The PDK used here is ASAP7 with modified .lib files: the timing, capacitance and power values were changed, while the .lef, .gds and wire RC files are unchanged. All results below are for the modified .lib, and differ from what the original PDK gives.

`src/rtl/profile_pkg.sv`:
```
// Shared definitions for the profile_player block.
// Declares the channel count, the code width, the FSM state type and the
// field layout of a table entry: {ch3, ch2, ch1, ch0, dwell}.
package profile_pkg;

  localparam int NUM_CH    = 4;
  localparam int PROFILE_W = 3;
  localparam int CODES_W   = NUM_CH * PROFILE_W;

  // The dwell field sits in the low bits of an entry.
  localparam int DWELL_LSB = 0;

  typedef enum logic [1:0] {
    IDLE  = 2'd0,
    PRIME = 2'd1,
    HOLD  = 2'd2
  } state_e;

  // The codes field starts directly above the dwell field, with ch0 lowest.
  function automatic int codes_lsb(input int dwell_w);
    return DWELL_LSB + dwell_w;
  endfunction

endpackage

```
`src/rtl/profile_table.sv`:
```
// Simple dual-port RAM holding the step table.
// Ports: clk; i_wr_en/i_wr_addr/i_wr_data write port;
//        i_rd_en/i_rd_addr read port, o_rd_data valid one cycle after the read.
module profile_table #(
  parameter int WIDTH = 28,
  parameter int DEPTH = 16,
  parameter int AW    = $clog2(DEPTH)
) (
  input  logic             clk,
  input  logic             i_wr_en,
  input  logic [AW-1:0]    i_wr_addr,
  input  logic [WIDTH-1:0] i_wr_data,
  input  logic             i_rd_en,
  input  logic [AW-1:0]    i_rd_addr,
  output logic [WIDTH-1:0] o_rd_data
);

  logic [WIDTH-1:0] r_mem [DEPTH];

  // NOTE: the array has no reset branch so it maps onto block RAM; the host
  // table survives a reset of the player.
  always_ff @(posedge clk) begin
    if (i_wr_en) r_mem[i_wr_addr] <= i_wr_data;
    if (i_rd_en) o_rd_data <= r_mem[i_rd_addr];
  end

endmodule

```
`src/rtl/profile_player.sv`:
```
// Timed profile-pattern transmitter for four DDS channels.
// Replays a host-loaded table; each step presents one 3-bit code per channel
// for max(dwell, MIN_DWELL) cycles.
// Ports: clk, rst (sync, active high); i_wr_en/i_wr_addr/i_wr_data table write;
//        i_num_steps, i_loop_en sampled at start; i_start, i_stop control;
//        o_ch0..o_ch3_profile_ext registered codes; o_busy, o_done, o_step_idx.
module profile_player
  import profile_pkg::*;
#(
  parameter int DEPTH     = 16,
  parameter int DWELL_W   = 16,
  parameter int MIN_DWELL = 4
) (
  input  logic                         clk,
  input  logic                         rst,
  input  logic                         i_wr_en,
  input  logic [$clog2(DEPTH)-1:0]     i_wr_addr,
  input  logic [CODES_W+DWELL_W-1:0]   i_wr_data,
  input  logic [$clog2(DEPTH):0]       i_num_steps,
  input  logic                         i_loop_en,
  input  logic                         i_start,
  input  logic                         i_stop,
  output logic [PROFILE_W-1:0]         o_ch0_profile_ext,
  output logic [PROFILE_W-1:0]         o_ch1_profile_ext,
  output logic [PROFILE_W-1:0]         o_ch2_profile_ext,
  output logic [PROFILE_W-1:0]         o_ch3_profile_ext,
  output logic                         o_busy,
  output logic                         o_done,
  output logic [$clog2(DEPTH)-1:0]     o_step_idx
);

  localparam int AW        = $clog2(DEPTH);
  localparam int ENTRY_W   = CODES_W + DWELL_W;
  localparam int CODES_LSB = codes_lsb(DWELL_W);

  state_e               r_state, w_state_nxt;
  logic [AW-1:0]        r_idx, r_last;
  logic                 r_loop;
  logic [DWELL_W-1:0]   r_cnt;
  logic [CODES_W-1:0]   r_codes;
  logic [ENTRY_W-1:0]   r_buf;
  logic                 r_pf_pend;
  logic                 r_done;

  logic                 w_rd_en;
  logic [AW-1:0]        w_rd_addr;
  logic [ENTRY_W-1:0]   w_rd_data;
  logic                 w_load_first, w_advance, w_finish;
  logic [AW-1:0]        w_last_nxt;

  function automatic logic [AW-1:0] f_next(input logic [AW-1:0] idx,
                                           input logic [AW-1:0] last);
    return (idx == last) ? '0 : idx + 1'b1;
  endfunction

  // Counter reload value: effective dwell minus one, so cnt=0 marks the final cycle.
  function automatic logic [DWELL_W-1:0] f_eff_m1(input logic [DWELL_W-1:0] dwell);
    if (dwell < DWELL_W'(MIN_DWELL)) return DWELL_W'(MIN_DWELL - 1);
    else                             return dwell - 1'b1;
  endfunction

  profile_table #(.WIDTH(ENTRY_W), .DEPTH(DEPTH)) u_table (
    .clk       (clk),
    .i_wr_en   (i_wr_en),
    .i_wr_addr (i_wr_addr),
    .i_wr_data (i_wr_data),
    .i_rd_en   (w_rd_en),
    .i_rd_addr (w_rd_addr),
    .o_rd_data (w_rd_data)
  );

  // Index of the final step: 0 steps plays one, oversize requests clamp to the table.
  always_comb begin
    if (i_num_steps == '0)                       w_last_nxt = '0;
    else if (i_num_steps > (AW+1)'(DEPTH))       w_last_nxt = AW'(DEPTH - 1);
    else                                         w_last_nxt = AW'(i_num_steps - 1'b1);
  end

  // NOTE: every output of this block gets a default first, so no path can
  // leave one unassigned and infer a latch.
  always_comb begin
    w_state_nxt  = r_state;
    w_rd_en      = 1'b0;
    w_rd_addr    = '0;
    w_load_first = 1'b0;
    w_advance    = 1'b0;
    w_finish     = 1'b0;
    case (r_state)
      IDLE: begin
        if (i_start && !i_stop) begin
          w_rd_en     = 1'b1;
          w_state_nxt = PRIME;
        end
      end
      PRIME: begin
        if (i_stop) begin
          w_state_nxt = IDLE;
        end else begin
          w_load_first = 1'b1;
          w_rd_en      = 1'b1;
          w_rd_addr    = f_next('0, r_last);
          w_state_nxt  = HOLD;
        end
      end
      HOLD: begin
        if (i_stop) begin
          w_state_nxt = IDLE;
        end else if (r_cnt == '0) begin
          if (r_idx == r_last && !r_loop) begin
            w_finish    = 1'b1;
            w_state_nxt = IDLE;
          end else begin
            // The step being loaded is next(idx); prefetch the one after it.
            w_advance = 1'b1;
            w_rd_en   = 1'b1;
            w_rd_addr = f_next(f_next(r_idx, r_last), r_last);
          end
        end
      end
      default: w_state_nxt = IDLE;
    endcase
  end

  // NOTE: state is updated with non-blocking assignments so every register
  // samples the pre-edge values regardless of statement order.
  always_ff @(posedge clk) begin
    if (rst) begin
      r_state   <= IDLE;
      r_idx     <= '0;
      r_last    <= '0;
      r_loop    <= 1'b0;
      r_cnt     <= '0;
      r_codes   <= '0;
      r_buf     <= '0;
      r_pf_pend <= 1'b0;
      r_done    <= 1'b0;
    end else begin
      r_state   <= w_state_nxt;
      r_done    <= w_finish;
      // Prefetched data lands in the buffer one cycle after its read; every
      // dwell is at least two cycles, so this always precedes the next advance.
      r_pf_pend <= w_rd_en && (r_state != IDLE);
      if (r_pf_pend) r_buf <= w_rd_data;

      if (r_state == IDLE && w_state_nxt == PRIME) begin
        r_last <= w_last_nxt;
        r_loop <= i_loop_en;
        r_idx  <= '0;
      end

      // All twelve code bits load on one edge, so channels never show a mix of steps.
      if (w_load_first) begin
        r_codes <= w_rd_data[CODES_LSB +: CODES_W];
        r_cnt   <= f_eff_m1(w_rd_data[DWELL_LSB +: DWELL_W]);
        r_idx   <= '0;
      end else if (w_advance) begin
        r_codes <= r_buf[CODES_LSB +: CODES_W];
        r_cnt   <= f_eff_m1(r_buf[DWELL_LSB +: DWELL_W]);
        r_idx   <= f_next(r_idx, r_last);
      end else if (r_state == HOLD && !i_stop && r_cnt != '0) begin
        r_cnt <= r_cnt - 1'b1;
      end
    end
  end

  assign o_ch0_profile_ext = r_codes[0*PROFILE_W +: PROFILE_W];
  assign o_ch1_profile_ext = r_codes[1*PROFILE_W +: PROFILE_W];
  assign o_ch2_profile_ext = r_codes[2*PROFILE_W +: PROFILE_W];
  assign o_ch3_profile_ext = r_codes[3*PROFILE_W +: PROFILE_W];
  assign o_busy            = (r_state != IDLE);
  assign o_done            = r_done;
  assign o_step_idx        = r_idx;

endmodule

```
`config.mk`:
```
export PLATFORM = asap7
export DESIGN_NAME = profile_player
export DESIGN_NICKNAME = d
export VERILOG_FILES = /design/src/rtl/profile_pkg.sv /design/src/rtl/profile_table.sv /design/src/rtl/profile_player.sv
export SDC_FILE = /design/constraint.sdc
export NUM_CORES = 1
export LEC_CHECK = 0
export ABC_AREA = 1
export BC_NLDM_LIB_FILES = /design/modified/asap7sc7p5t_AO_RVT_FF_nldm_211120.lib /design/modified/asap7sc7p5t_INVBUF_RVT_FF_nldm_220122.lib /design/modified/asap7sc7p5t_OA_RVT_FF_nldm_211120.lib /design/modified/asap7sc7p5t_SIMPLE_RVT_FF_nldm_211120.lib /design/modified/asap7sc7p5t_SEQ_RVT_FF_nldm_220123.lib
export BUFFER_PORTS_ARGS = -buffer_cell BUFx2_ASAP7_75t_R
export CORE_MARGIN = 2.5
export CORE_UTILIZATION = 40
export CORNER = BC
export CTS_BUF_LIST = BUFx4_ASAP7_75t_R
export CTS_CLUSTER_DIAMETER = 15
export DETAILED_ROUTE_END_ITERATION = 10
export MAX_ROUTING_LAYER = M5
export PLACE_DENSITY = 0.65
export SYNTH_ARGS = -nofsm -noshare
export SYNTH_HDL_FRONTEND = slang
export SYNTH_HIERARCHICAL = 1
export SYNTH_MINIMUM_KEEP_SIZE = 0
export SYNTH_SLANG_ARGS = --single-unit
export TNS_END_PERCENT = 20
```
`constraint.sdc`:
```
# times in ps, capacitances in fF
create_clock -name clk -period 310 [get_ports clk]
set_input_delay 46.5 -clock clk [delete_from_list [all_inputs] [get_ports clk]]
set_output_delay 46.5 -clock clk [all_outputs]
set_load 2 [all_outputs]
```
`asap7_excerpts/config.mk`:
```
# Excerpt of asap7/config.mk
# The design's config.mk overrides what is set with ?=.
export DONT_USE_CELLS          = *x1p*_ASAP7* *xp*_ASAP7*
export DONT_USE_CELLS          += SDF* ICG*
export IO_PLACER_H             ?= M4
export IO_PLACER_V             ?= M5
export PLACE_DENSITY ?= 0.60
export MIN_ROUTING_LAYER       ?= M2
export MIN_CLK_ROUTING_LAYER   ?= M4
export MAX_ROUTING_LAYER       ?= M7
```
`asap7_excerpts/tech.lef`:
```
# Excerpt of asap7/lef/asap7_tech_1x_201209.lef
LAYER M2
  TYPE ROUTING ;
  DIRECTION HORIZONTAL ;
  WIDTH 0.018 ;
  PITCH 0.045 0.036 ;
END M2
LAYER M3
  TYPE ROUTING ;
  DIRECTION VERTICAL ;
  PITCH 0.036 ;
  WIDTH 0.018 ;
END M3
LAYER M4
  TYPE ROUTING ;
  DIRECTION HORIZONTAL ;
  PITCH 0.048 ;
  WIDTH 0.024 ;
END M4
LAYER M5
  TYPE ROUTING ;
  DIRECTION VERTICAL ;
  PITCH 0.048 ;
  WIDTH 0.024 ;
END M5
LAYER M6
  TYPE ROUTING ;
  DIRECTION HORIZONTAL ;
  PITCH 0.064 ;
  WIDTH 0.032 ;
END M6
LAYER M7
  TYPE ROUTING ;
  DIRECTION VERTICAL ;
  PITCH 0.064 ;
  WIDTH 0.032 ;
  TYPE ROUTING ;
  DIRECTION VERTICAL ;
END M7
# Excerpt of asap7/lef/asap7sc7p5t_28_R_1x_220121a.lef
SITE asap7sc7p5t
  CLASS CORE ;
  SIZE 0.054 BY 0.270 ;
END asap7sc7p5t
```
`asap7_excerpts/setRC.tcl`:
```
# Excerpt of asap7/setRC.tcl
# Resistance in kohm and capacitance in fF, per um of wire. Final timing uses extracted values instead.
set_layer_rc -layer M2 -resistance 4.62311E-02 -capacitance 1.84542E-01
set_layer_rc -layer M3 -resistance 3.63251E-02 -capacitance 1.53955E-01
set_layer_rc -layer M4 -resistance 2.03083E-02 -capacitance 1.89434E-01
set_layer_rc -layer M5 -resistance 1.93005E-02 -capacitance 1.71593E-01
set_layer_rc -layer M6 -resistance 1.18619E-02 -capacitance 1.76146E-01
set_layer_rc -layer M7 -resistance 1.25311E-02 -capacitance 1.47030E-01
set_wire_rc -signal -resistance 3.23151E-02 -capacitance 1.73323E-01
set_wire_rc -clock -resistance 5.13971E-02 -capacitance 1.44549E-01
```
`asap7_excerpts/modified/cells.lib`:
```
/* Modified .lib (not the original ASAP7 values) */
/* An excerpt, not the whole library; the values are the modified ones that the flow read. It holds,
   for a selection of cell families, the type with the most instances after synthesis of run 1. It
   also covers part of the worst setup path after layout of run 1. Delay tables are given for some
   arcs of that path, cut to the rows and columns near its slews and loads. Where several tables fit
   an arc's edges, the slowest sets its delay; tables that set no delay on this path are left out.
   The other tables are samples, cut to their first index points. Units and nominal conditions, the
   same in each file, are given once. Everything else is left out. */
/* /design/modified/asap7sc7p5t_AO_RVT_FF_nldm_211120.lib (modified) */
library (asap7sc7p5t_AO_RVT_FF_nldm_211120) {
  delay_model : table_lookup;
  capacitive_load_unit (1,ff);
  leakage_power_unit : "1pW";
  time_unit : "1ps";
  voltage_unit : "1V";
  nom_voltage : 0.77;
  lu_table_template (delay_template_7x7_x1) {
    variable_1 : input_net_transition;
    variable_2 : total_output_net_capacitance;
  }
  cell (AO21x1_ASAP7_75t_R) {
    area : 0.08748;
    leakage_power () {
      value : 109.9;
    }
    pin (Y) {
      direction : output;
      function : "(A1 * A2) + (B)";
      max_capacitance : 46.08;
      timing () {
        related_pin : "A1";
        timing_sense : positive_unate;
        timing_type : combinational;
        cell_rise (delay_template_7x7_x1) {
          index_1 ("5, 10, 20");
          index_2 ("0.72, 1.44, 2.88");
          values ( \
            "16.4894, 19.5313, 24.9799", \
            "17.6635, 20.7104, 26.1517", \
            "19.6074, 22.7101, 28.2093" \
          );
        }
      }
    }
    pin (A1) {
      direction : input;
      capacitance : 0.483606;
      rise_capacitance : 0.483606;
      fall_capacitance : 0.477046;
    }
    pin (A2) {
      direction : input;
      capacitance : 0.494655;
      rise_capacitance : 0.494655;
      fall_capacitance : 0.494521;
    }
    pin (B) {
      direction : input;
      capacitance : 0.494881;
      rise_capacitance : 0.488918;
      fall_capacitance : 0.494881;
    }
  }
}
/* /design/modified/asap7sc7p5t_INVBUF_RVT_FF_nldm_220122.lib (modified) */
library (asap7sc7p5t_INVBUF_RVT_FF_nldm_211120) {
  lu_table_template (delay_template_7x7_x1) {
    variable_1 : input_net_transition;
    variable_2 : total_output_net_capacitance;
  }
  cell (BUFx2_ASAP7_75t_R) {
    area : 0.0729;
    leakage_power () {
      value : 138.296;
    }
    pin (Y) {
      direction : output;
      function : "A";
      max_capacitance : 92.16;
    }
    pin (A) {
      direction : input;
      capacitance : 0.490486;
      rise_capacitance : 0.490486;
      fall_capacitance : 0.4902;
    }
  }
  cell (BUFx6f_ASAP7_75t_R) {
    area : 0.1458;
    pin (Y) {
      direction : output;
      function : "A";
      max_capacitance : 184.32;
      timing () {
        related_pin : "A";
        timing_sense : positive_unate;
        timing_type : combinational;
        cell_fall (delay_template_7x7_x1) {
          index_1 ("5, 10, 20, 40");
          index_2 ("11.52, 23.04, 46.08");
          values ( \
            "13.6286, 17.7613, 25.6194", \
            "15.0832, 19.2075, 27.0648", \
            "17.6758, 21.7977, 29.6759", \
            "21.6121, 25.823, 33.7287" \
          );
        }
      }
    }
    pin (A) {
      direction : input;
      capacitance : 1.13319;
      rise_capacitance : 1.13319;
      fall_capacitance : 1.13018;
    }
  }
  cell (INVx1_ASAP7_75t_R) {
    area : 0.04374;
    leakage_power () {
      value : 56.0999;
    }
    pin (Y) {
      direction : output;
      function : "!A";
      max_capacitance : 46.08;
    }
    pin (A) {
      direction : input;
      capacitance : 0.55381;
      rise_capacitance : 0.553779;
      fall_capacitance : 0.55381;
    }
  }
  cell (INVx4_ASAP7_75t_R) {
    area : 0.08748;
    pin (Y) {
      direction : output;
      function : "!A";
      max_capacitance : 184.32;
      timing () {
        related_pin : "A";
        timing_sense : negative_unate;
        timing_type : combinational;
        cell_rise (delay_template_7x7_x1) {
          index_1 ("10, 20, 40");
          index_2 ("2.88, 5.76, 11.52");
          values ( \
            "7.90257, 10.7409, 15.6023", \
            "10.3753, 14.0854, 19.8095", \
            "13.7494, 18.6508, 26.3571" \
          );
        }
      }
    }
    pin (A) {
      direction : input;
      capacitance : 2.10057;
      rise_capacitance : 2.10057;
      fall_capacitance : 2.09758;
    }
  }
}
/* /design/modified/asap7sc7p5t_OA_RVT_FF_nldm_211120.lib (modified) */
library (asap7sc7p5t_OA_RVT_FF_nldm_211120) {
  lu_table_template (delay_template_7x7_x1) {
    variable_1 : input_net_transition;
    variable_2 : total_output_net_capacitance;
  }
  cell (OA21x2_ASAP7_75t_R) {
    area : 0.10206;
    leakage_power () {
      value : 118.393;
    }
    pin (Y) {
      direction : output;
      function : "(A1 * B) + (A2 * B)";
      max_capacitance : 92.16;
    }
    pin (A1) {
      direction : input;
      capacitance : 0.717294;
      rise_capacitance : 0.707739;
      fall_capacitance : 0.717294;
    }
    pin (A2) {
      direction : input;
      capacitance : 0.752248;
      rise_capacitance : 0.752248;
      fall_capacitance : 0.752168;
    }
    pin (B) {
      direction : input;
      capacitance : 0.738132;
      rise_capacitance : 0.738132;
      fall_capacitance : 0.729932;
    }
  }
  cell (OAI21x1_ASAP7_75t_R) {
    area : 0.11664;
    pin (Y) {
      direction : output;
      function : "(!A1 * !A2) + (!B)";
      max_capacitance : 46.08;
      timing () {
        related_pin : "A1";
        timing_sense : negative_unate;
        timing_type : combinational;
        cell_fall (delay_template_7x7_x1) {
          index_1 ("5, 10, 20, 40");
          index_2 ("0.72, 1.44, 2.88");
          values ( \
            "5.93291, 7.51432, 10.5568", \
            "6.70522, 8.44941, 11.5598", \
            "7.79162, 9.77383, 13.3187", \
            "9.23921, 11.7558, 15.912" \
          );
        }
      }
    }
    pin (A1) {
      direction : input;
      capacitance : 1.43748;
      rise_capacitance : 1.43748;
      fall_capacitance : 1.42091;
    }
    pin (A2) {
      direction : input;
      capacitance : 1.25155;
      rise_capacitance : 1.25003;
      fall_capacitance : 1.25155;
    }
    pin (B) {
      direction : input;
      capacitance : 1.59951;
      rise_capacitance : 1.59879;
      fall_capacitance : 1.59951;
    }
  }
}
/* /design/modified/asap7sc7p5t_SIMPLE_RVT_FF_nldm_211120.lib (modified) */
library (asap7sc7p5t_SIMPLE_RVT_FF_nldm_250407) {
  lu_table_template (delay_template_7x7) {
    variable_1 : input_net_transition;
    variable_2 : total_output_net_capacitance;
  }
  power_lut_template (power_template_7x7) {
    variable_1 : input_transition_time;
    variable_2 : total_output_net_capacitance;
  }
  cell (AND3x1_ASAP7_75t_R) {
    area : 0.08748;
    cell_leakage_power : 109.62;
    leakage_power () {
      value : 109.62;
    }
    pin (Y) {
      direction : output;
      function : "(A * B * C)";
      max_capacitance : 46.08;
      timing () {
        related_pin : "A";
        timing_sense : positive_unate;
        timing_type : combinational;
        cell_rise (delay_template_7x7) {
          index_1 ("5, 10, 20");
          index_2 ("0.72, 1.44");
          values ( \
            "18.7602, 21.8093", \
            "20.2559, 23.2879", \
            "23.2205, 26.2685" \
          );
        }
      }
    }
    pin (A) {
      direction : input;
      capacitance : 0.614123;
      rise_capacitance : 0.613277;
      fall_capacitance : 0.614123;
    }
    pin (B) {
      direction : input;
      capacitance : 0.5757;
      rise_capacitance : 0.5757;
      fall_capacitance : 0.565199;
    }
    pin (C) {
      direction : input;
      capacitance : 0.606692;
      rise_capacitance : 0.606692;
      fall_capacitance : 0.595469;
    }
  }
  cell (NAND2x1_ASAP7_75t_R) {
    area : 0.08748;
    cell_leakage_power : 80.3251;
    leakage_power () {
      value : 80.3251;
    }
    pin (Y) {
      direction : output;
      function : "(!A) + (!B)";
      max_capacitance : 46.08;
      timing () {
        related_pin : "A";
        timing_sense : negative_unate;
        timing_type : combinational;
        cell_fall (delay_template_7x7) {
          index_1 ("10, 20");
          index_2 ("1.44, 2.88");
          values ( \
            "7.20894, 9.82608", \
            "8.40597, 11.3932" \
          );
        }
      }
      internal_power () {
        related_pin : "B";
        rise_power (power_template_7x7) {
          index_1 ("5, 10, 20");
          index_2 ("0.72, 1.44, 2.88");
          values ( \
            "0.238273, 0.260509, 0.280855", \
            "0.217319, 0.236611, 0.259051", \
            "0.209911, 0.221452, 0.236936" \
          );
        }
      }
    }
    pin (A) {
      direction : input;
      capacitance : 1.1653;
      rise_capacitance : 1.1653;
      fall_capacitance : 1.12893;
    }
    pin (B) {
      direction : input;
      capacitance : 1.16699;
      rise_capacitance : 1.16526;
      fall_capacitance : 1.16699;
    }
  }
  cell (NOR2x1_ASAP7_75t_R) {
    area : 0.08748;
    cell_leakage_power : 66.9744;
    leakage_power () {
      value : 66.9744;
    }
    pin (Y) {
      direction : output;
      function : "(!A * !B)";
      max_capacitance : 46.08;
      internal_power () {
        related_pin : "B";
        rise_power (power_template_7x7) {
          index_1 ("5, 10");
          index_2 ("0.72, 1.44");
          values ( \
            "0.460394, 0.471034", \
            "0.448564, 0.457388" \
          );
        }
      }
    }
    pin (A) {
      direction : input;
      capacitance : 0.926024;
      rise_capacitance : 0.894838;
      fall_capacitance : 0.926024;
    }
    pin (B) {
      direction : input;
      capacitance : 0.938561;
      rise_capacitance : 0.938561;
      fall_capacitance : 0.936895;
    }
  }
  cell (NOR2x2_ASAP7_75t_R) {
    area : 0.1458;
    pin (Y) {
      direction : output;
      function : "(!A * !B)";
      max_capacitance : 92.16;
      timing () {
        related_pin : "B";
        timing_sense : negative_unate;
        timing_type : combinational;
        cell_fall (delay_template_7x7) {
          index_1 ("5, 10, 20");
          index_2 ("1.44, 2.88");
          values ( \
            "5.57472, 7.32261", \
            "6.84671, 8.72739", \
            "8.48824, 10.9754" \
          );
        }
      }
    }
    pin (A) {
      direction : input;
      capacitance : 1.79206;
      rise_capacitance : 1.73296;
      fall_capacitance : 1.79206;
    }
    pin (B) {
      direction : input;
      capacitance : 1.89259;
      rise_capacitance : 1.89259;
      fall_capacitance : 1.88901;
    }
  }
  cell (OR4x1_ASAP7_75t_R) {
    area : 0.10206;
    cell_leakage_power : 64.1927;
    leakage_power () {
      value : 64.1927;
    }
    pin (Y) {
      direction : output;
      function : "(A) + (B) + (C) + (D)";
      max_capacitance : 46.08;
      timing () {
        related_pin : "A";
        timing_sense : positive_unate;
        timing_type : combinational;
        cell_rise (delay_template_7x7) {
          index_1 ("5, 10, 20");
          index_2 ("0.72, 1.44, 2.88");
          values ( \
            "10.5726, 12.7555, 16.8495", \
            "12.0832, 14.2688, 18.3747", \
            "14.1655, 16.3947, 20.5356" \
          );
        }
      }
    }
    pin (A) {
      direction : input;
      capacitance : 0.505836;
      rise_capacitance : 0.505836;
      fall_capacitance : 0.504643;
    }
    pin (B) {
      direction : input;
      capacitance : 0.472507;
      rise_capacitance : 0.463651;
      fall_capacitance : 0.472507;
    }
    pin (C) {
      direction : input;
      capacitance : 0.471497;
      rise_capacitance : 0.461743;
      fall_capacitance : 0.471497;
    }
    pin (D) {
      direction : input;
      capacitance : 0.485441;
      rise_capacitance : 0.474836;
      fall_capacitance : 0.485441;
    }
  }
  cell (XNOR2x2_ASAP7_75t_R) {
    area : 0.16038;
    pin (Y) {
      direction : output;
      function : "(A * B) + (!A * !B)";
      max_capacitance : 92.16;
      timing () {
        related_pin : "A";
        timing_sense : negative_unate;
        timing_type : combinational;
        when : "!B";
        cell_fall (delay_template_7x7) {
          index_1 ("20, 40, 80");
          index_2 ("1.44, 2.88, 5.76");
          values ( \
            "21.7397, 23.7151, 26.9852", \
            "24.2354, 26.2111, 29.4751", \
            "27.6625, 29.634, 32.9078" \
          );
        }
      }
    }
    pin (A) {
      direction : input;
      capacitance : 1.0606;
      rise_capacitance : 1.05431;
      fall_capacitance : 1.0606;
    }
    pin (B) {
      direction : input;
      capacitance : 0.994053;
      rise_capacitance : 0.994053;
      fall_capacitance : 0.899853;
    }
  }
  cell (XOR2x2_ASAP7_75t_R) {
    area : 0.16038;
    cell_leakage_power : 252.352;
    leakage_power () {
      value : 252.352;
    }
    pin (Y) {
      direction : output;
      function : "(A * !B) + (!A * B)";
      max_capacitance : 92.16;
    }
    pin (A) {
      direction : input;
      capacitance : 0.975909;
      rise_capacitance : 0.900345;
      fall_capacitance : 0.975909;
    }
    pin (B) {
      direction : input;
      capacitance : 1.06011;
      rise_capacitance : 1.06011;
      fall_capacitance : 1.0537;
    }
  }
}
/* /design/modified/asap7sc7p5t_SEQ_RVT_FF_nldm_220123.lib (modified) */
library (asap7sc7p5t_SEQ_RVT_FF_nldm_220123) {
  lu_table_template (delay_template_7x7) {
    variable_1 : input_net_transition;
    variable_2 : total_output_net_capacitance;
  }
  power_lut_template (passive_power_template_7x1) {
    variable_1 : input_transition_time;
  }
  cell (DFFHQNx1_ASAP7_75t_R) {
    area : 0.2916;
    leakage_power () {
      value : 185.359;
    }
    pin (QN) {
      direction : output;
      function : "IQN";
      max_capacitance : 46.08;
      timing () {
        related_pin : "CLK";
        timing_sense : non_unate;
        timing_type : rising_edge;
        cell_rise (delay_template_7x7) {
          index_1 ("10, 20");
          index_2 ("2.88, 5.76, 11.52");
          values ( \
            "45.3944, 54.8056, 71.2561", \
            "48.0708, 57.4625, 73.8982" \
          );
        }
      }
    }
    pin (CLK) {
      direction : input;
      capacitance : 0.610752;
      rise_capacitance : 0.605415;
      fall_capacitance : 0.610752;
      internal_power () {
        when : "(!D * !QN)";
        fall_power (passive_power_template_7x1) {
          index_1 ("5, 10");
          values ( \
            "0.598549, 0.593718" \
          );
        }
      }
    }
    pin (D) {
      direction : input;
      capacitance : 0.726979;
      rise_capacitance : 0.726979;
      fall_capacitance : 0.72453;
    }
    ff (IQN,IQNN) {
      clocked_on : "CLK";
      next_state : "!D";
    }
  }
}
```
Results with the modified .lib:
=== Cells and area after synthesis of run 1, for the excerpt's cell types ===
{| class="wikitable"
|+ Cells by type
! cell type !! count !! total area (µm²)
|-
| NAND2x1 || 709 || 62.023
|-
| NOR2x1 || 681 || 59.574
|-
| DFFHQNx1 || 545 || 158.922
|-
| INVx1 || 455 || 19.902
|-
| OA21x2 || 227 || 23.168
|-
| AO21x1 || 219 || 19.158
|-
| OAI21x1 || 140 || 16.330
|-
| BUFx2 || 124 || 9.040
|-
| XOR2x2 || 37 || 5.934
|-
| BUFx6f || 36 || 5.249
|-
| XNOR2x2 || 9 || 1.443
|-
| AND3x1 || 7 || 0.612
|-
| NOR2x2 || 5 || 0.729
|-
| OR4x1 || 4 || 0.408
|-
| other types (25) || 446 || 59.880
|-
| all cells || 3644 || 442.372
|}

=== Slew, load and delay along the final worst setup path of run 1 ===
With extracted wires. A load is pins plus wire; the timer also models wire resistance, so a delay can differ from the table's value at that load.

* Path type: reg-to-reg
* Clock arrival at the launching flip-flop: 69.0 ps

{| class="wikitable"
|+ Arc by arc
! cell type !! arc !! edge in and out !! input wire delay (ps) !! slew at the input (ps) !! fanout !! load (fF) !! arc delay (ps) !! arrival at the output (ps)
|-
| DFFHQNx1 || CLK->QN || rise->rise || 0.0 || 10.1 || 4 || 3.21 || 46.3 || 115.4
|-
| XNOR2x2 || A->Y || rise->fall || 0.5 || 29.1 || 1 || 2.31 || 24.0 || 139.8
|-
| NAND2x2 || A->Y || fall->rise || 0.2 || 8.7 || 1 || 2.15 || 8.6 || 148.7
|-
| NOR2x2 || B->Y || rise->fall || 0.3 || 10.4 || 2 || 2.79 || 8.7 || 157.7
|-
| INVx4 || A->Y || fall->rise || 0.1 || 11.9 || 4 || 6.19 || 11.5 || 169.3
|-
| NAND2x1 || A->Y || rise->fall || 0.5 || 15.6 || 2 || 1.74 || 8.4 || 178.3
|-
| XOR2x2 || A->Y || fall->rise || 0.1 || 10.3 || 1 || 2.32 || 20.4 || 198.8
|-
| NAND2x2 || A->Y || rise->fall || 0.2 || 9.1 || 2 || 3.12 || 7.1 || 206.1
|-
| OAI21x1 || A1->Y || fall->rise || 0.4 || 9.7 || 1 || 1.49 || 11.4 || 217.9
|-
| OAI21x1 || A1->Y || rise->fall || 0.1 || 15.9 || 1 || 1.27 || 8.8 || 226.8
|-
| BUFx6f || A->Y || fall->fall || 0.1 || 13.0 || 5 || 11.52 || 13.7 || 240.6
|-
| BUFx10 || A->Y || fall->fall || 3.6 || 16.9 || 5 || 12.45 || 16.9 || 261.1
|-
| BUFx12f || A->Y || fall->fall || 4.5 || 18.0 || 24 || 34.14 || 15.6 || 281.2
|-
| NAND2x1 || B->Y || fall->rise || 13.4 || 44.5 || 1 || 1.78 || 16.7 || 311.3
|-
| NAND2x1 || B->Y || rise->fall || 0.3 || 19.6 || 1 || 1.06 || 7.5 || 319.1
|-
| NOR2x1 || B->Y || fall->rise || 0.1 || 10.0 || 1 || 1.13 || 8.1 || 327.3
|-
| NOR3x1 || C->Y || rise->fall || 0.0 || 10.3 || 1 || 1.26 || 11.8 || 339.2
|-
| NOR3x1 || A->Y || fall->rise || 0.1 || 14.1 || 1 || 0.98 || 8.9 || 348.2
|-
| NOR2x1 || B->Y || rise->fall || 0.0 || 13.9 || 1 || 1.43 || 9.4 || 357.6
|-
| OAI21x1 || A2->Y || fall->rise || 0.1 || 12.0 || 1 || 0.77 || 9.6 || 367.3
|}

* Arrival time: 367.3 ps
* Data required time: 362.6 ps
* Path slack: -4.7 ps

Results with the modified .lib:
==> results of run 1 <==
-- report_power, final --
| part | switching, mW | internal [mW] |
|---|---|---|
| Clock | 1.08 | 0.724 |
| Combinational | 1.06 | 0.826 |
| Sequential | 0.277 | 2.88 |
| Total | 2.42 | 4.43 |
-- worst max path at each step --
stage,slack [ps],depth (start not counted),endpoint
floorplan,7,18,u_table/o_rd_data[12]
global placement,-2,18,u_table/o_rd_data[27]
detailed placement,-2,18,u_table/o_rd_data[4]
CTS,0.04,15,u_table/o_rd_data[25]
global route,-11,17,u_table/o_rd_data[10]
finish,-5,19,u_table/o_rd_data[9]
-- cell usage after synthesis --
library cell            n
BUFx5_ASAP7_75t_R       4
INVx5_ASAP7_75t_R       2
NAND3x1_ASAP7_75t_R     6
AND2x2_ASAP7_75t_R      5
INVx1_ASAP7_75t_R     455
XOR2x2_ASAP7_75t_R     37
INVx2_ASAP7_75t_R      11
AO21x2_ASAP7_75t_R     41
AOI211x1_ASAP7_75t_R    1
BUFx6f_ASAP7_75t_R     36
AND3x2_ASAP7_75t_R      1
OA211x2_ASAP7_75t_R    30
XNOR2x1_ASAP7_75t_R     1
NAND2x2_ASAP7_75t_R     4
NAND3x2_ASAP7_75t_R     2
NOR3x2_ASAP7_75t_R      2
AOI21x1_ASAP7_75t_R    52
AND3x1_ASAP7_75t_R      7
OA21x2_ASAP7_75t_R    227
INVx3_ASAP7_75t_R       3
NOR2x1_ASAP7_75t_R    681
OR2x2_ASAP7_75t_R       2
NOR2x2_ASAP7_75t_R      5
OAI22x1_ASAP7_75t_R     1
AND4x1_ASAP7_75t_R      3
OR3x1_ASAP7_75t_R       2
BUFx4f_ASAP7_75t_R     22
OR4x1_ASAP7_75t_R       4
AO21x1_ASAP7_75t_R    219
NAND2x1_ASAP7_75t_R   709
BUFx12f_ASAP7_75t_R    10
NOR3x1_ASAP7_75t_R    183
BUFx2_ASAP7_75t_R     124
XNOR2x2_ASAP7_75t_R     9
DFFHQNx1_ASAP7_75t_R  545
OAI21x1_ASAP7_75t_R   140
AND3x4_ASAP7_75t_R      3
AOI221x1_ASAP7_75t_R    2
BUFx3_ASAP7_75t_R      53
-- cell usage in the layout (no fill, tap or decap), drive strengths merged, types with 8 or more instances in the layout --
cell type	n
DFFHQN	545
INV	523
OA211	30
XNOR2	10
OAI21	140
AND3	11
NOR3	185
NAND3	8
NOR2	686
AOI21	52
XOR2	37
AO21	260
BUF	400
NAND2	713
OA21	227
-- worst register-to-register path: stages, from the launching register on --
cell and delay, ps:
DFFHQNx1_ASAP7_75t_R 46, XNOR2x2_ASAP7_75t_R 24, NAND2x2_ASAP7_75t_R 9, NOR2x2_ASAP7_75t_R 9, INVx4_ASAP7_75t_R 12, NAND2x1_ASAP7_75t_R 9
XOR2x2_ASAP7_75t_R 21, NAND2x2_ASAP7_75t_R 7, OAI21x1_ASAP7_75t_R 12, OAI21x1_ASAP7_75t_R 9, BUFx6f_ASAP7_75t_R 14, BUFx10_ASAP7_75t_R 21
BUFx12f_ASAP7_75t_R 20, NAND2x1_ASAP7_75t_R 30, NAND2x1_ASAP7_75t_R 8, NOR2x1_ASAP7_75t_R 8, NOR3x1_ASAP7_75t_R 12, NOR3x1_ASAP7_75t_R 9
NOR2x1_ASAP7_75t_R 9, OAI21x1_ASAP7_75t_R 10
-- cell type report --
cell class                 count  area (um^2)  share of cell area [%]
sequential                   545          159                    33.6
clock buffer                 124         12.7                    2.68
clock inverter                52         2.52                   0.534
multi-input combinational   2379          240                    50.7
tap                          306         8.92                    1.89
inverter                     471         21.1                    4.47
timing repair buffer         276         28.7                    6.06
-- logic make-up (layout without fill, tap and decap cells) --
logic type	after synthesis	after routing	synth area share (%)
and+or+nand+nor	1619	1619	35.5
xor gates and xnor gates	47	47	1.71
DFF	545	545	35.9
AOI/OAI and AO/OA	713	713	16.5
buffers and inverters	720	923	10.3
-- flip-flops by register name, summed over array words and instances (netlist names) --
| register | cells |
|---|---|
| o_step_idx | 4 |
| u_table/r_mem | 448 |
| r_buf | 28 |
| o_done | 1 |
| u_table/o_rd_data | 28 |
| r_codes | 12 |
| r_pf_pend | 1 |
| r_cnt | 16 |
| r_state | 2 |
| r_loop | 1 |
| r_last | 4 |
-- metal layers --
layer  routed length [um]  vias up  GRT usage, %
M1                      -    11500             -
M2                   4130    15300          18.5
M3                   4130     1009          13.7
M4                    654      164          1.54
M5                    183        0          1.49
M6                      0        0             -
M7                      0        -             -
-- repair_timing --
item	in CTS	in global routing
gates cloned	0	8
pin swaps	0	18
endpoints found under the setup margin	24	28
setup buffers	3	21
hold endpoints to repair	199	4
hold buffers	32	2
resized for setup	8	67
-- through the flow --
stage | worst slack (ps) | hold slack, ps | power (mW)
detailed placement | -2.17 | 47.4 | 5.06
floorplan | 6.74 | 46.6 | 4.87
global route | -11.1 | 0.0462 | 7.11
CTS | 0.0445 | 0.401 | 6.85
finish | -4.72 | 9.23 | 6.85
global placement | -1.92 | 47.3 | 5.05
==> impl.org, run 1 <==
** Floorplanning
- The floorplan step defined a die boundary enclosing ~1500 um^2.
- Initial core utilization :: 40.4%
- I/O Pins :: 61
- The floorplan has 122 rows.
- Die Width :: 38.3 um
- Core Region :: 1090 um^2
- Measured along the y axis, the die boundary spans 38.3 um.

** GRT
- Global router's overall resource usage :: approximately a tenth
- Total global routing overflow :: 0
- The via count of the first global-routing pass was between 20,000 and 25,000.
- Entering global routing, the biggest net connects 57 pins.
- First-pass GRT wire length :: 13.7 mm

** STA
- Setup total negative slack :: -15.3 ps
- Tightest Pin Transition :: around 140 ps
- Setup slack on the critical path of the routed design comes to -4.72 ps.
- Max_slew headroom :: 57.6%
- For the finished layout, the period the worst path requires is between 300 and 400 ps.
- Total count of hold-check failures in the final report :: 0
- Setup Skew :: 6.15 ps
- The max-slew violation count was 0.
- Setup violations remaining at the end of the flow were counted as 7.
- For this run, the top clock speed supported by timing is 3180 MHz.
- Share of the cycle needed by the critical path after routing :: 102%
- Setup repair after global routing could not meet its margin everywhere.

** Layout
- Layout overhead on the synthesized area :: 6.85%
- Post-route cell area :: between 400 and 500 um^2
- Fraction of final layout cells sized beyond drive strength 1 :: a little over a fifth
- Post-layout util :: between 40% and 50%
- Final net count :: 3,837
- 0 antenna diodes ended up in the layout.
- Final non-filler cell total :: roughly 4,200
- Filler Cells Inserted :: 5,599

** Synth
- Synthesis produced a netlist whose cell count is 3,644.
- Seq cells post-synth :: around 550
- Yosys printed 33 warnings.
- The largest total area in the synthesized netlist belongs to DFFHQNx1_ASAP7_75t_R.
- The top cell type by area accounts for a little over a third of the synthesized area.
- Summing the sequential cell areas from Yosys gives 35.9% of the chip area.
- Netlist area before placement :: 442 um^2
- Yosys cell types :: 39
- Leading cell types by total area after synthesis :: DFFHQNx1_ASAP7_75t_R, NAND2x1_ASAP7_75t_R, NOR2x1_ASAP7_75t_R, NOR3x1_ASAP7_75t_R, OA21x2_ASAP7_75t_R
- Synthesized area per cell :: between 0.1 and 0.15 um^2
- Counting every net in the synthesized netlist gives about 3,700.

** Detailed routing
- For this run, the detailed router's first-pass iteration total came to 6.
- Via/cell ratio :: 6.75
- Antenna viol nets, final :: 0
- After detailed routing, the average wire length per cell comes to around 2.2 um.
- After detailed routing, the number of remaining DRC violations is 0.
- For this block, the initial DRC count from the detailed router was roughly 420.
- The final route contains ~28,000 vias.
- Summed over all layers, the routed wires come to a little over 9 mm.

** Clock network
- Clock sink count :: approximately 550
- Clk slew on worst S/H paths :: 10 ps
- Number of H-tree levels :: 3
- The longest clock path from root to sink contains 3 buffers.
- Clock latency on the worst-skew pair, taken at its later pin, is ~69 ps.
- TritonCTS built the clock tree.
- Clock root buffer :: BUFx4_ASAP7_75t_R
- Clock buffer count from CTS :: between 100 and 150

** Status
- The checks that failed: setup timing.
- The flow ran to the end, but the final reports show violations.

** Worst setup path
- Data arrival time of the critical path :: between 300 and 400 ps
- WS Path Type :: flop to flop
- Of all nets on the critical path, the largest fanout is 24.
- Among all stages on the critical path, the largest delay is contributed by DFFHQNx1_ASAP7_75t_R.
- The number of buffers and inverters on the critical path is 4.
- Family with the most delay on the worst path :: simple AND/OR/NAND/NOR gates
- Critical Path End Type :: flop
- The startpoint identified for the worst register-to-register timing path is o_step_idx[2].
- Reg2reg setup slack :: -5 ps
- Startpoint types :: flop
- For the worst setup path, the data required time is 363 ps.
- In this run the critical register-to-register path is captured at u_table/o_rd_data[9].
- Counting cells, the worst reg-to-reg path comes to 19.
- Traced cell by cell, the critical path runs through XNOR2x2, NAND2x2, NOR2x2, INVx4, NAND2x1, XOR2x2, NAND2x2, OAI21x1, OAI21x1, BUFx6f, BUFx10, BUFx12f, NAND2x1, NAND2x1, NOR2x1, NOR3x1, NOR3x1, NOR2x1, OAI21x1.
- In this design, the stage delay of the slowest critical-path cell is 46 ps.
- Tracing the worst setup path back leads to its startpoint at o_step_idx[2].

** Placed design
- DP HPWL :: 6.18 mm
- At the end of routability-driven placement, the weighted congestion stood at around 0.60.
- In this run the cell area measured after placement is between 400 and 500 um^2.
- The number of placed instances, taps included, is approximately 3,900.
- Port buffer count :: 60

** Pwr
- Summed over all cells, the static leakage comes to between 300 and 400 nW.
- Across the VDD grid, the largest voltage drop is about 4.2 mV.
- Power density over the cells :: around 14,000 nW/um^2

** Worst hold path
- Hold Path Depth :: 3
- Hold Startpoint :: i_wr_data[11]
- The worst hold path belongs to the class primary input to flop.
- The path with the worst hold slack has its endpoint at u_table/r_mem[7][11].

** Run
- The tool flagged a number of max-cap violations equal to 0.
Power figures use the tool's default switching activity.
==> inputs of run 2 (changes only) <==
--- a/config.mk
+++ b/config.mk
@@ -8,6 +8,7 @@
 export ABC_AREA = 1
 export BC_NLDM_LIB_FILES = /design/modified/asap7sc7p5t_AO_RVT_FF_nldm_211120.lib /design/modified/asap7sc7p5t_INVBUF_RVT_FF_nldm_220122.lib /design/modified/asap7sc7p5t_OA_RVT_FF_nldm_211120.lib /design/modified/asap7sc7p5t_SIMPLE_RVT_FF_nldm_211120.lib /design/modified/asap7sc7p5t_SEQ_RVT_FF_nldm_220123.lib
 export BUFFER_PORTS_ARGS = -buffer_cell BUFx2_ASAP7_75t_R
+export CORE_ASPECT_RATIO = 0.9
 export CORE_MARGIN = 2.5
 export CORE_UTILIZATION = 40
 export CORNER = BC
@@ -16,6 +17,7 @@
 export DETAILED_ROUTE_END_ITERATION = 10
 export MAX_ROUTING_LAYER = M5
 export PLACE_DENSITY = 0.65
+export SKIP_LAST_GASP = 1
 export SYNTH_ARGS = -nofsm -noshare
 export SYNTH_HDL_FRONTEND = slang
 export SYNTH_HIERARCHICAL = 1
Results with the modified .lib:
==> run 2 against run 1 <==
Effect of this change: the flow now finishes without violations; via count grew 0.35%; largest cell class unchanged; highest routed layer unchanged; total power grew 0.39%; non-clock buffer count grew 25; global-route usage is essentially flat.
==> impl.org, run 2 (synthesized netlist as in run 1, its figures left out) <==
** Worst setup path
- Chain of cells forming the critical path :: BUFx3, INVx1, AO21x1, NAND3x1, XNOR2x2, NAND2x1, OAI21x1, OAI21x1, BUFx6f, BUFx6f, BUFx3, NOR2x1, NOR2x1, NOR3x1, NOR3x1, NOR2x1, OAI21x1 (was XNOR2x2, NAND2x2, NOR2x2, INVx4, NAND2x1, XOR2x2, NAND2x2, OAI21x1, OAI21x1, BUFx6f, BUFx10, BUFx12f, NAND2x1, NAND2x1, NOR2x1, NOR3x1, NOR3x1, NOR2x1, OAI21x1)
- Number of buffer and inverter instances along the worst setup path :: 5 (was 4)
- The worst reg-to-reg setup slack was 3 ps (was -5 ps).
- Library cell contributing the largest single delay on the critical path :: DFFHQNx1_ASAP7_75t_R (unchanged)
- Critical path's largest stage delay :: 47 ps (was 46 ps)
- Biggest fanout along the worst timing path :: 12 (was 24)
- The arrival time at the worst endpoint came to 364 ps (was 367 ps).
- Endpoint of the worst-slack reg-to-reg timing path :: u_table/o_rd_data[7] (was u_table/o_rd_data[9])
- The required time of the critical path is 367 ps (was 363 ps).
- Reg2Reg Depth :: 17 (was 19)
- WS Path Type :: flop to flop (unchanged)
- Startpoint types :: flop (unchanged)
- The cell family with the largest share of critical-path delay is simple AND/OR/NAND/NOR gates (unchanged).
- FF-to-FF Start :: o_step_idx[0] (was o_step_idx[2])
- The type of destination of the critical path was a flop (unchanged).

** Placed design
- Placer congestion estimate :: 0.599 (was 0.602)
- DP HPWL :: 6.26 mm (was 6.18 mm)
- The number of input and output port buffers inserted was 60 (unchanged).
- The number of placed instances, taps included is 3,939 (was 3,912).

** Layout
- Area of combinational cells with multiple inputs :: 239 um^2 (was 240 um^2)
- Diode count :: 0 (unchanged)
- Flip-flop count of the largest register after layout :: 448 (unchanged)
- Most used cells in the layout excluding fill and tap cells: NAND2x1_ASAP7_75t_R, NOR2x1_ASAP7_75t_R, DFFHQNx1_ASAP7_75t_R, INVx1_ASAP7_75t_R, OA21x2_ASAP7_75t_R (unchanged).
- Final non-filler cell total :: 4,202 (was 4,153)
- The final core area utilization is 43.2% (about the same).
- The register ranked first by flip-flop count is u_table/r_mem (unchanged).
- Final net count :: 3,858 (was 3,837)
- Storage element area :: 159 um^2 (unchanged)
- Registers with the most flip-flops :: u_table/r_mem x448, r_buf x28, u_table/o_rd_data x28 (unchanged)
- The fraction of final layout cells sized beyond drive strength 1 is 21.4% (was 21.7%).
- The synthesis-to-finish area growth was 7.12% (was 6.85%).
- The layout filler cell count came to 5,557 (was 5,599).
- Most frequent standard cell in the layout excluding fill and tap cells :: NAND2x1_ASAP7_75t_R (unchanged)

** Detailed routing
- The vias after detailed routing was 28,100 (was 28,000).
- Post-detailed-route wirelength per cell :: 2.14 um (was 2.19 um)
- The iteration-0 DRC count of the detailed router came to 389 (was 421).
- The wire length reported by the detailed router came to 9.01 mm (was 9.10 mm).
- DR pass1 iterations :: 4 (was 6)
- Antenna viol nets, final :: 0 (unchanged)
- The average vias per placed instance is 6.70 (was 6.75).
- The remaining routing DRC violations came to 0 (unchanged).

** Run
- The count of max-cap constraint violations was 0 (unchanged).

** STA
- Post-layout minimum cycle time :: 307 ps (was 315 ps)
- Unrepaired setup endpoints after global routing :: yes (unchanged)
- Total count of hold-check failures in the final report :: 0 (unchanged)
- Tightest Pin Transition :: 133 ps (was 136 ps)
- The max-slew violation count is 0 (unchanged).
- The relative slew slack came to 58.5% (was 57.6%).
- The achievable frequency came to 3250 MHz (was 3180 MHz).
- Share of the cycle needed by the critical path after routing :: 99.2% (was 102%)
- Setup violators final :: 0 (was 7)
- The worst-case clock skew was 5.99 ps (was 6.15 ps).

** Clock network
- The number of clock sinks was 545 (unchanged).
- Maximum clock path buffer count :: 3 (unchanged)
- The total clock buffers created by CTS is 117 (was 121).
- The register clock-pin slew on the reported worst setup and hold paths is 10 ps (about the same).
- Number of H-tree levels :: 3 (unchanged)
- Clock insertion delay at the later pin of the skew report :: 70 ps (was 69 ps)
- The cell at the root of the clock tree is BUFx4_ASAP7_75t_R (unchanged).
- The CTS tree is built (unchanged).

** GRT
- Total global routing overflow :: 0 (unchanged)
- First-pass GRT wire length :: 13.8 mm (was 13.7 mm)
- The via count of the first global-routing pass was 25,400 (was 24,800).
- The pin count of the biggest net entering global routing was 57 (unchanged).
- Global router's overall resource usage :: 9.47% (was 9.43%)

** Floorplanning
- The full die area is 1460 um^2 (about the same).
- Initial core utilization :: 40.4% (about the same)
- The core footprint is 1100 um^2 (was 1090 um^2).
- The height of the chip came to 36.5 um (was 38.3 um).
- The number of rows in the core area was 116 (was 122).
- I/O Pins :: 61 (unchanged)
- Die Width :: 40.1 um (was 38.3 um)

** Pwr
- The power density normalized to cell area came to 14,500 nW/um^2 (about the same).
- The leakage dissipation came to 393 nW (was 390 nW).
- The maximum vdd ir drop came to 4.11 mV (was 4.23 mV).

** Status
- Run status: completed (was finished, violations left).

** Worst hold path
- The start point of the worst min-delay path is i_wr_data[2] (was i_wr_data[11]).
- Hold Path Depth :: 3 (unchanged)
- The worst min-delay path endpoint is u_table/r_mem[3][2] (was u_table/r_mem[7][11]).
- The worst hold path class was primary input to flop (unchanged).
-- run 2: cell types whose count changed in the layout (fill, tap and decap cells not counted), sizes merged --
cell and delta:
CKINVDC +1, INV +44, BUF +19
-- run 2: layer usage --
metal  up-vias  global-route usage, %  wire (um)
M5           0                   1.44        218
M3        1059                   13.8       4070
M6           0                      -          0
M1       11600                      -          -
M7           -                      -          0
M2       15300                   18.6       4020
M4         181                   1.61        694
-- run 2: worst reg2reg max path, stage by stage (launching register included) --
cell	delay (ps)
DFFHQNx1_ASAP7_75t_R	47
BUFx3_ASAP7_75t_R	15
INVx1_ASAP7_75t_R	8
AO21x1_ASAP7_75t_R	23
NAND3x1_ASAP7_75t_R	16
XNOR2x2_ASAP7_75t_R	21
NAND2x1_ASAP7_75t_R	11
OAI21x1_ASAP7_75t_R	10
OAI21x1_ASAP7_75t_R	11
BUFx6f_ASAP7_75t_R	13
BUFx6f_ASAP7_75t_R	23
BUFx3_ASAP7_75t_R	26
NOR2x1_ASAP7_75t_R	16
NOR2x1_ASAP7_75t_R	10
NOR3x1_ASAP7_75t_R	12
NOR3x1_ASAP7_75t_R	10
NOR2x1_ASAP7_75t_R	13
OAI21x1_ASAP7_75t_R	11
-- run 2: per-stage QoR --
stage	instance area, um^2	setup WS, ps	power [mW]	TNS [ps]	hold slack (ps)
after floorplan	442	6.74	4.87	0	46.6
after global placement	452	5.70	5.06	0	47.3
after detailed placement	452	3.85	5.07	0	47.3
after CTS	472	0.839	6.90	0	0.0868
after global routing	474	-8.23	7.14	-146	0.269
final	474	2.58	6.88	0	8.82
-- run 2: area by class of cell --
| cell class | instances | area share (%) |
|---|---|---|
| Sequential cell | 545 | 33.5 |
| Clock inverter | 97 | 1.04 |
| Multi-Input combinational cell | 2379 | 50.3 |
| Timing Repair Buffer | 301 | 6.28 |
| Tap cell | 291 | 1.79 |
| Inverter | 471 | 4.46 |
| Clock buffer | 118 | 2.54 |
-- run 2: worst max-delay path by stage --
stage	from	to	slack [ps]	cells past startpoint
6_report	o_step_idx[0]	u_table/o_rd_data[7]	3	17
2_1_floorplan	r_cnt[0]	u_table/o_rd_data[12]	7	18
4_1_cts	o_step_idx[2]	u_table/o_rd_data[16]	0.8	16
3_3_place_gp	o_step_idx[0]	u_table/o_rd_data[16]	6	16
3_5_place_dp	o_step_idx[0]	u_table/o_rd_data[16]	4	16
5_1_grt	o_step_idx[0]	u_table/o_rd_data[11]	-8	18
-- run 2: where the power goes --
part	switching [mW]	total (mW)	internal, mW
clock network	1.13	1.85	0.714
logic	1.05	1.88	0.825
registers	0.274	3.15	2.88
total	2.46	6.88	4.42
-- run 2: repair_timing --
item	CTS	global route
pin swaps	0	2
hold buffers	40	0
setup endpoints to repair	1	28
gates resized for setup	0	21
cloned	0	3
setup buffers	1	4
hold endpoints to repair	200	0
